===== config.mk =====
export PLATFORM = ihp-sg13g2
export DESIGN_NAME = shift_reg_univ_n
export DESIGN_NICKNAME = d
export VERILOG_FILES = /design/src/rtl/shift_reg_univ_n.sv
export SDC_FILE = /design/constraint.sdc
export NUM_CORES = 1
export LEC_CHECK = 0
export ABC_CLOCK_PERIOD_IN_PS = 900
export BUFFER_PORTS_ARGS = -buffer_cell sg13g2_buf_2
export CAP_MARGIN = 20
export CORE_UTILIZATION = 55
export CTS_BUF_LIST = sg13g2_buf_16
export DETAILED_ROUTE_END_ITERATION = 7
export PLACE_DENSITY = 0.81
export SYNTH_ARGS = -nofsm -noshare
export SYNTH_HDL_FRONTEND = slang
export SYNTH_SLANG_ARGS = --single-unit

===== constraint.sdc =====
create_clock -name CLK -period 0.9 [get_ports CLK]
set_input_delay 0.045 -clock CLK [delete_from_list [all_inputs] [get_ports CLK]]
set_output_delay 0.045 -clock CLK [all_outputs]
set_load 0.01 [all_outputs]

===== src/rtl/shift_reg_univ_n.sv =====
// Universal shift register with single-step modes and a counted burst shift.
// Define SHIFT_REG_ROTATE_EN to make rot=1 recirculate the shifted-out bit.
module shift_reg_univ_n #(
    parameter int unsigned WIDTH = 8,
    parameter int unsigned CNT_W = 4
) (
    input  logic             CLK,
    input  logic             Clear_b,
    input  logic             s1,
    input  logic             s0,
    input  logic [WIDTH-1:0] I_par,
    input  logic             MSB_in,
    input  logic             LSB_in,
    input  logic             start,
    input  logic [CNT_W-1:0] amount,
    input  logic             rot,
    output logic [WIDTH-1:0] A_par,
    output logic             busy,
    output logic             done
);

    typedef enum logic [1:0] {StIdle, StShift, StDone} state_e;

    state_e             state_q, state_d;
    logic [WIDTH-1:0]   a_q, a_d;
    logic [CNT_W-1:0]   cnt_q, cnt_d;
    logic               left_q, left_d;
    logic               msb_bit, lsb_bit;
    logic [WIDTH-1:0]   shr_val, shl_val;
    logic [1:0]         mode;

    assign mode = {s1, s0};

`ifdef SHIFT_REG_ROTATE_EN
    logic rot_q, rot_d, rot_sel;

    // A burst uses the rot value captured at acceptance, single steps use the live pin.
    always_comb begin
        rot_sel = (state_q == StShift) ? rot_q : rot;
        msb_bit = rot_sel ? a_q[0] : MSB_in;
        lsb_bit = rot_sel ? a_q[WIDTH-1] : LSB_in;
    end

    always_ff @(posedge CLK or negedge Clear_b) begin
        if (!Clear_b) begin
            rot_q <= 1'b0;
        end else begin
            rot_q <= rot_d;
        end
    end
`else
    logic unused_rot;
    assign unused_rot = rot;

    always_comb begin
        msb_bit = MSB_in;
        lsb_bit = LSB_in;
    end
`endif

    assign shr_val = {msb_bit, a_q[WIDTH-1:1]};
    assign shl_val = {a_q[WIDTH-2:0], lsb_bit};

    always_comb begin
        state_d = state_q;
        a_d     = a_q;
        cnt_d   = cnt_q;
        left_d  = left_q;
`ifdef SHIFT_REG_ROTATE_EN
        rot_d   = rot_q;
`endif
        unique case (state_q)
            StIdle: begin
                if (start && (mode == 2'b01 || mode == 2'b10)) begin
                    left_d  = (mode == 2'b10);
                    cnt_d   = amount;
`ifdef SHIFT_REG_ROTATE_EN
                    rot_d   = rot;
`endif
                    state_d = (amount != '0) ? StShift : StDone;
                end else begin
                    unique case (mode)
                        2'b00:   a_d = a_q;
                        2'b01:   a_d = shr_val;
                        2'b10:   a_d = shl_val;
                        default: a_d = I_par;
                    endcase
                end
            end
            StShift: begin
                a_d   = left_q ? shl_val : shr_val;
                cnt_d = cnt_q - 1'b1;
                if (cnt_q == CNT_W'(1)) begin
                    state_d = StDone;
                end
            end
            default: begin
                state_d = StIdle;
            end
        endcase
    end

    always_ff @(posedge CLK or negedge Clear_b) begin
        if (!Clear_b) begin
            state_q <= StIdle;
            a_q     <= '0;
            cnt_q   <= '0;
            left_q  <= 1'b0;
        end else begin
            state_q <= state_d;
            a_q     <= a_d;
            cnt_q   <= cnt_d;
            left_q  <= left_d;
        end
    end

    assign A_par = a_q;
    assign busy  = (state_q == StShift);
    assign done  = (state_q == StDone);

endmodule


==> results_dict.tcl, run 1 <==
set metrics [dict create \
    outcome "finished, violations left" \
    violations "setup timing" \
    drv_fanout 0 \
    relSlewSlack_pct 89.75 \
    synth_area_per_cell_sq_um 15.61 \
    start_kind "register" \
    whs_path_depth 3 \
    rows 16 \
    arrival_ns 0.95 \
    path_max_fanout 7 \
    htree_levels 2 \
    cpMaxStageDelayCell "dfrbpq_2" \
    synth_top_area_share_pct 34.12 \
    gr-total-overflow 0 \
    grt_start_max_net_pins 9 \
    ios 30 \
    critPathKind "reg -> reg" \
    fp.dieH_microns 97.58 \
    most-common-layout-cells "buf_2 (34), o21ai_1 (26), nand2b_1 (16), mux2_1 (16), dfrbpq_1 (14)" \
    grt_first_pass_wirelength_mm 7.430 \
    critPathCaptureType "register" \
    total_power_mw 4.262 \
    hold_start "start" \
    syn_area_sq_um 2154 \
    syn_nets 158 \
    rsz0062_at_grt "yes" \
    critical_path.top_delay_family "buffers and inverters" \
    final_nets 206 \
    critical_path_required_ns 0.91 \
    yosysTopAreaCell "dfrbpq_1" \
    gp_congestion 0.4888 \
    power.density_nw_per_um2 1541 \
    port_buffers 28 \
    fin_crit_sh_pct 104.0 \
    initial_core_util_pct 57.51 \
    clock-skew-final_ns 0.001105 \
    yosysSeqAreaShare_pct 34.12 \
    tritoncts "done" \
    multi_input_area_sq_um 1216 \
    tap_cells 0 \
    dp.cells 174 \
    drc_errors 0 \
    stdcell_count 185 \
    yosysUniqueCellTypes 25 \
    crit_chain "nor2b_2 > buf_2 > buf_8 > buf_1 > a221oi_1 > mux2_1" \
    drt_iter0_markers 90 \
    yosys_warnings 1 \
    coreArea_sq_um 3745 \
    worstMarginPinSlew_ns 0.2570 \
    setup_viol 4 \
    clk_latency_ns 0.13 \
    cts-buffers-inserted 5 \
    metal2_length_mm 2.551 \
    maxCapViolCount 0 \
    root_buffer "buf_16" \
    period_minus_slack_ns 0.9361 \
    min-delay-path-class "in -> reg" \
    die_x_microns 97.58 \
    dieArea_sq_um 9521 \
    cellLeakagePower_nw 85.01 \
    drt-pass1-iter-count 4 \
    clock-sinks 15 \
    antenna_cells 0 \
    drive_gt1_share_pct 29.19 \
    wl_metal3_mm 1.979 \
    reg2reg_depth 6 \
    grt_use_total_pct 7.313 \
    cts_buffer_depth 2 \
    cp.depth 6 \
    syn2layout_area_growth_pct 28.39 \
    fmax_mhz 1068 \
    final_common_cell "buf_2" \
    r2r-start "state_q[0]" \
    via_count 1269 \
    grt_pass1_vias 1149 \
    wirelength_mm 4.953 \
    post_drt_via_cell_ratio 6.859 \
    wl_per_cell_microns 26.77 \
    synth_area_leaders "dfrbpq_1 (34%), mux2_1 (13%), o21ai_1 (11%)" \
    netlist_instances 138 \
    hpwl_mm 3.423 \
    path_buf_inv 3 \
    peakVddDrop_mv 8.743 \
    drv_slew 0 \
    ant_nets 0 \
    antenna_found_initial 0 \
    synth_ff_type "dfrbpq_1" \
    crit_start "state_q[0]" \
    clk_pin_slew_ns 0.02 \
    crit_path_max_incr_delay_ns 0.18 \
    synth_seq_cells 15 \
    fillCellCount 168 \
    finalWorstSetupSlack_ns -0.03605 \
    hold_buffers 0 \
    seq_area_sq_um 736.6 \
    dr_wl_metal4_microns 422 \
    finalHoldViolCount 0 \
]
final cells by class:
cell class	instances	share of cell area, %
multi-input combinational	107	43.96
sequential	15	26.64
timing repair buffer	53	20.21
clock buffer	5	8.202
inverter	4	0.7874
clock inverter	1	0.1969
worst reg2reg max path: cells and delay by family, from the launching register on:
family,cells,stage delay (ns)
AND/OR/NAND/NOR,1,0.15
buffers and inverters,3,0.29
AO/OA/AOI/OAI,1,0.07
flip-flops,1,0.18
multiplexers,1,0.13
cell usage after synthesis, types with 4 or more instances:
cell type,number
nor2_1,4
mux2_1,16
o21ai_1,26
buf_4,4
a221oi_1,8
dfrbpq_1,15
inv_1,4
buf_8,5
a21oi_1,4
nor2b_1,5
nor3_1,10
nand2b_1,16
sequential cells by signal, summed over array words and instances (netlist names):
signal	count
A_par	8
cnt_q	4
state_q	2
left_q	1
layer usage:
| metal | part of all wire (%) | global-route usage [%] | up-vias |
|---|---|---|---|
| Metal5 | 0 | 0 | - |
| Metal4 | 8.5 | 0.5260 | 0 |
| Metal3 | 40 | 9.561 | 83 |
| Metal2 | 52 | 20.78 | 570 |
| Metal1 | - | - | 616 |
power breakdown:
| part | internal, mW | total (mW) | switching (mW) |
|---|---|---|---|
| clock network | 0.810 | 1.06 | 0.251 |
| logic | 0.889 | 1.64 | 0.753 |
| registers | 1.33 | 1.56 | 0.229 |
per-stage QoR:
step	setup WS [ns]	TNS, ns	hold WS, ns	cell area (sq um)	utilization, %
after CTS	-0.004723	-0.005909	0.1293	2680	71.56
after floorplan	0.07944	0	0.1420	2154	-
after global placement	0.03369	0	0.2549	2426	64.78
final	-0.03605	-0.09489	0.1399	2765	73.84
after global routing	-0.08502	-0.4709	0.1450	2765	73.84
after detailed placement	-0.02549	-0.04663	0.2678	2426	64.78
logic make-up (layout without fill, tap and decap cells):
group                  Yosys count  count (layout)  share of synthesized area [%]
AO/OA/AOI/OAI                   43              43                          20.80
flip-flops                      15              15                          34.12
AND/OR/NAND/NOR                 47              47                          20.56
buffers and inverters           16              63                          10.36
multiplexers                    16              16                          13.48
XOR/XNOR                         1               1                         0.6740
path summary, 6_finish.rpt:
check                           end  slack (ns)
max                        A_par[4]       -0.04
min                          left_q        0.14
max reg2reg                A_par[4]       -0.04
min reg2reg                cnt_q[2]        0.32
max in group asynchronous  A_par[4]        0.51
min in group asynchronous  cnt_q[1]        0.18
what timing repair did:
item	CTS	global route
setup buffers	2	4
setup endpoints to repair	4	13
gates resized for setup	2	11
pin swaps	0	2
endpoints found under the hold margin	0	0
(Power assumes the default switching activity.)
==> run 2, diff against run 1 <==
--- a/config.mk
+++ b/config.mk
@@ -9,7 +9,7 @@
 export BUFFER_PORTS_ARGS = -buffer_cell sg13g2_buf_2
 export CAP_MARGIN = 20
 export CORE_UTILIZATION = 55
-export CTS_BUF_LIST = sg13g2_buf_16
+export CTS_BUF_LIST = sg13g2_buf_8 sg13g2_buf_16
 export DETAILED_ROUTE_END_ITERATION = 7
 export PLACE_DENSITY = 0.81
 export SYNTH_ARGS = -nofsm -noshare
==> run 2 against run 1 <==
Compared with the run above: the run still ends with setup timing unresolved; clock power is 42% lower; register-to-register slack better by 0.03 ns; setup slack better by 0.029 ns; global-route usage is 0.15 points lower; non-clock buffer count is 4 lower; sequential share of layout area is 1.6 points higher; maximum frequency is 3.1% higher; final area is 6.0% lower.
==> results_dict.tcl, run 2 (synthesis gave the netlist of run 1 again) <==
set metrics [dict create \
    outcome "finished, violations left" \
    violations "setup timing" \
    syn2layout_area_growth_pct 20.64 \
    ant_nets 0 \
    arrival_ns 0.93 \
    hpwl_mm 3.423 \
    relSlewSlack_pct 88.70 \
    clk_latency_ns 0.14 \
    clk_pin_slew_ns 0.03 \
    setup_viol 1 \
    critical_path_required_ns 0.92 \
    fp.dieH_microns 97.58 \
    r2r_slack_ns -0.007 \
    rsz0062_at_grt "yes" \
    crit_path_max_incr_delay_ns 0.18 \
    antenna_found_initial 0 \
    grt_start_max_net_pins 9 \
    gr-total-overflow 0 \
    hold-worst-slack_ns 0.1288 \
    via_count 1168 \
    seq_area_sq_um 734.8 \
    post_drt_via_cell_ratio 6.453 \
    port_buffers 28 \
    ios 30 \
    r2r_end "A_par[4]" \
    metal2_length_mm 2.413 \
    finalHoldViolCount 0 \
    drv_fanout 0 \
    critical_path.top_delay_family "simple AND/OR/NAND/NOR gates" \
    min-delay-path-class "in -> reg" \
    peakVddDrop_mv 8.871 \
    fmax_mhz 1102 \
    path_max_fanout 7 \
    drv_slew 0 \
    crit_chain "nor2b_2 > buf_2 > nor3_1 > a221oi_1 > mux2_1" \
    cts_buffer_depth 2 \
    htree_levels 2 \
    finalWorstSetupSlack_ns -0.007468 \
    drive_gt1_share_pct 27.07 \
    dieArea_sq_um 9521 \
    antenna_cells 0 \
    clock-skew-final_ns 0.002818 \
    gp_congestion 0.4888 \
    drc_errors 0 \
    root_buffer "buf_8" \
    grt_use_total_pct 7.167 \
    critPathKind "reg -> reg" \
    drt_iter0_markers 59 \
    drt-pass1-iter-count 4 \
    wl_metal3_mm 1.808 \
    cellLeakagePower_nw 90.25 \
    critPathCaptureType "register" \
    hold_start "s1" \
    tap_cells 0 \
    power.density_nw_per_um2 1424 \
    place_ws_ns -0.02549 \
    largest_reg_flops 8 \
    multi_input_area_sq_um 1205 \
    whs_path_depth 3 \
    wl_per_cell_microns 24.88 \
    period_minus_slack_ns 0.9075 \
    fillCellCount 191 \
    tritoncts "done" \
    grt_first_pass_wirelength_mm 7.243 \
    cts-buffers-inserted 5 \
    total_power_mw 3.701 \
    most-common-layout-cells "buf_2 (33), o21ai_1 (26), nand2b_1 (16), mux2_1 (16), dfrbpq_1 (15)" \
    cpMaxStageDelayCell "dfrbpq_1" \
    path_buf_inv 1 \
    start_kind "register" \
    dr_wl_metal4_microns 280 \
    coreArea_sq_um 3745 \
    clock-sinks 15 \
    rows 16 \
    grt_pass1_vias 1148 \
    fin_crit_sh_pct 100.8 \
    final_common_cell "buf_2" \
    maxCapViolCount 0 \
    wirelength_mm 4.503 \
    hold_buffers 0 \
    initial_core_util_pct 57.51 \
    worstMarginPinSlew_ns 0.2834 \
    reg2reg_depth 5 \
    hold_end "left_q" \
    final_nets 202 \
    r2r-start "state_q[0]" \
    die_x_microns 97.58 \
]
## run 2: final cells by class
type                       count  share of cell area (%)
sequential                    15                   28.28
timing repair buffer          49                   19.76
multi-input combinational    107                   46.37
clock buffer                   5                   4.539
inverter                       4                  0.8380
clock inverter                 1                  0.2095
## run 2: worst max-delay path by stage
stage	startpoint	to	cells after the start
after detailed placement	state_q[0]	A_par[2]	5
after CTS	state_q[0]	A_par[2]	4
after floorplan	state_q[1]	A_par[1]	6
after global routing	state_q[0]	A_par[2]	4
after global placement	state_q[0]	A_par[3]	5
final	state_q[0]	A_par[4]	5
## run 2: timing repair
item                       in CTS  in global routing
pin swaps                       1                  3
setup buffers                   2                  0
setup endpoints to repair       3                 14
resized for setup               3                  4
## run 2: power breakdown
group	internal, mW	switching (mW)
Sequential	1.33	0.219
Combinational	0.840	0.705
Clock	0.411	0.199
Total	2.58	1.12
## run 2: layer usage
metal   part of all wire [%]  GRT usage [%]  up-vias
Metal5                     0              0        -
Metal2                    54          18.88      521
Metal4                   6.2         0.7365        0
Metal3                    40          10.30       42
Metal1                     -              -      605
## run 2: metrics by stage
| step | util [%] | area, sq um | instances | setup TNS [ns] |
|---|---|---|---|---|
| 3_3_place_gp | 64.78 | 2426 | 174 | 0 |
| 4_1_cts | 68.90 | 2580 | 182 | -0.01525 |
| 2_1_floorplan | - | 2154 | 138 | 0 |
| 3_5_place_dp | 64.78 | 2426 | 174 | -0.04663 |
| 6_report | 69.38 | 2598 | 181 | -0.007468 |
| 5_1_grt | 69.38 | 2598 | 181 | -0.4765 |
## run 2: tightest hold or removal path: cells and delay by family
kind            cells  cell delay (ns)
buf+inv             1             0.09
compound gates      2             0.09
==> run 3, diff against run 2 <==
--- a/config.mk
+++ b/config.mk
@@ -12,6 +12,8 @@
 export CTS_BUF_LIST = sg13g2_buf_8 sg13g2_buf_16
 export DETAILED_ROUTE_END_ITERATION = 7
 export PLACE_DENSITY = 0.81
+export RECOVER_POWER = 25
+export SETUP_SLACK_MARGIN = 0.02
 export SYNTH_ARGS = -nofsm -noshare
 export SYNTH_HDL_FRONTEND = slang
 export SYNTH_SLANG_ARGS = --single-unit
==> run 3 against run 2 <==
Compared with the run above: largest cell class unchanged; core utilization down 0.15 points; the run still ends with setup timing unresolved; sequential power about the same; wire length about the same; power about the same; register-to-register slack about the same; die area unchanged; hold slack worse by 0.0011 ns; maximum frequency down 0.83%; via count up 2.5%; largest power group is now combinational logic; count of clock-buffer cells in the layout unchanged; sequential share of layout area up 0.059 points; setup slack worse by 0.0076 ns.
==> results_dict.tcl, run 3 (synthesis gave the netlist of run 1 again) <==
set metrics [dict create \
    hpwl_mm 3.423 \
    start_kind "register" \
    drt-pass1-iter-count 4 \
    grt_use_total_pct 7.167 \
    cpMaxStageDelayCell "dfrbpq_1" \
    metal2_length_mm 2.420 \
    final_nets 201 \
    dr_wl_metal4_microns 265 \
    initial_core_util_pct 57.51 \
    tritoncts "done" \
    drt_iter0_markers 68 \
    final.setup.tns_ns -0.02518 \
    cts-buffers-inserted 5 \
    arrival_ns 0.94 \
    fillCellCount 190 \
    whs_path_depth 3 \
    min-delay-path-class "in -> reg" \
    drv_fanout 0 \
    ios 30 \
    tap_cells 0 \
    grt_pass1_vias 1155 \
    crit_chain "nor2b_2 > buf_2 > nor3_1 > a221oi_1 > mux2_1" \
    htree_levels 2 \
    drc_errors 0 \
    wl_metal3_mm 1.821 \
    fmax_mhz 1093 \
    critical_path_required_ns 0.92 \
    port_buffers 28 \
    clock-sinks 15 \
    violations "setup timing" \
    rows 16 \
    fp.dieH_microns 97.58 \
    most-common-layout-cells "buf_2 (32), o21ai_1 (26), nand2b_1 (16), mux2_1 (16), dfrbpq_1 (15)" \
    ant_nets 0 \
    postPlaceCellArea_sq_um 2426 \
    wl_per_cell_microns 25.04 \
    outcome "finished, violations left" \
    root_buffer "buf_8" \
    rsz0062_at_grt "yes" \
    fin_util_pct 69.23 \
    final_area_sq_um 2593 \
    path_max_fanout 7 \
    cellLeakagePower_nw 90.94 \
    coreArea_sq_um 3745 \
    largest_reg_flops 8 \
    crit_path_max_incr_delay_ns 0.17 \
    antenna_cells 0 \
    dieArea_sq_um 9521 \
    cts_buffer_depth 2 \
    finalWorstSetupSlack_ns -0.01507 \
    fin_crit_sh_pct 101.7 \
    final_common_cell "buf_2" \
    die_x_microns 97.58 \
    power.density_nw_per_um2 1428 \
    period_minus_slack_ns 0.9151 \
    critPathCaptureType "register" \
    syn2layout_area_growth_pct 20.39 \
    dp.cells 174 \
    clock-skew-final_ns 0.002714 \
    clk_pin_slew_ns 0.03 \
    hold-worst-slack_ns 0.1277 \
    antenna_found_initial 0 \
    peakVddDrop_mv 8.868 \
    drive_gt1_share_pct 27.22 \
    stdcell_count 180 \
    via_count 1197 \
    reg2reg_depth 5 \
    total_power_mw 3.702 \
    maxCapViolCount 0 \
    gr-total-overflow 0 \
    worstMarginPinSlew_ns 0.2782 \
    grt_first_pass_wirelength_mm 7.250 \
    hold_buffers 0 \
    clk_latency_ns 0.14 \
    setup_viol 4 \
    relSlewSlack_pct 88.90 \
    finalHoldViolCount 0 \
    critPathKind "reg -> reg" \
    grt_start_max_net_pins 9 \
    drv_slew 0 \
    gp_congestion 0.4888 \
    wirelength_mm 4.507 \
    place_ws_ns -0.02549 \
    post_drt_via_cell_ratio 6.650 \
]
## run 3: repair_timing
| item | in CTS | in global routing |
|---|---|---|
| resized for setup | 4 | 4 |
| pin swaps | 1 | 3 |
| setup buffers | 2 | 0 |
| endpoints found under the setup margin | 8 | 14 |
## run 3: final timing paths
check	from	endpoint	slack (ns)
min in group asynchronous	Clear_b	A_par[3]	0.27
max in group asynchronous	Clear_b	cnt_q[3]	0.43
worst max register to register	state_q[0]	A_par[4]	-0.02
worst max-delay path	state_q[0]	A_par[4]	-0.02
worst min-delay path	s1	left_q	0.13
worst min register to register	cnt_q[2]	cnt_q[2]	0.32
## run 3: area by class of cell
cell class / count / area [sq um] / share of cell area [%]
Multi-Input combinational cell: 107 / 1208 / 46.61
Sequential cell: 15 / 734.8 / 28.34
Timing Repair Buffer: 48 / 504.4 / 19.45
Clock buffer: 5 / 117.9 / 4.549
Inverter: 4 / 21.77 / 0.8397
Clock inverter: 1 / 5.443 / 0.2099
## run 3: report_power, final
group	internal, mW	total [mW]	switching (mW)
registers	1.33	1.54	0.218
logic	0.837	1.55	0.711
clock network	0.411	0.610	0.199
## run 3: critical path: cells and delay by family (launching register included)
kind                   cells  cell delay, ns
AO/OA/AOI/OAI              1            0.10
buffers and inverters      1            0.15
flip-flops                 1            0.17
multiplexers               1            0.13
AND/OR/NAND/NOR            2            0.23
## run 3: per-layer routing
metal   global-route usage (%)  part of all wire [%]
Metal5                       0                     0
Metal2                   18.88                    54
Metal4                  0.7891                   5.9
Metal3                   10.26                    40
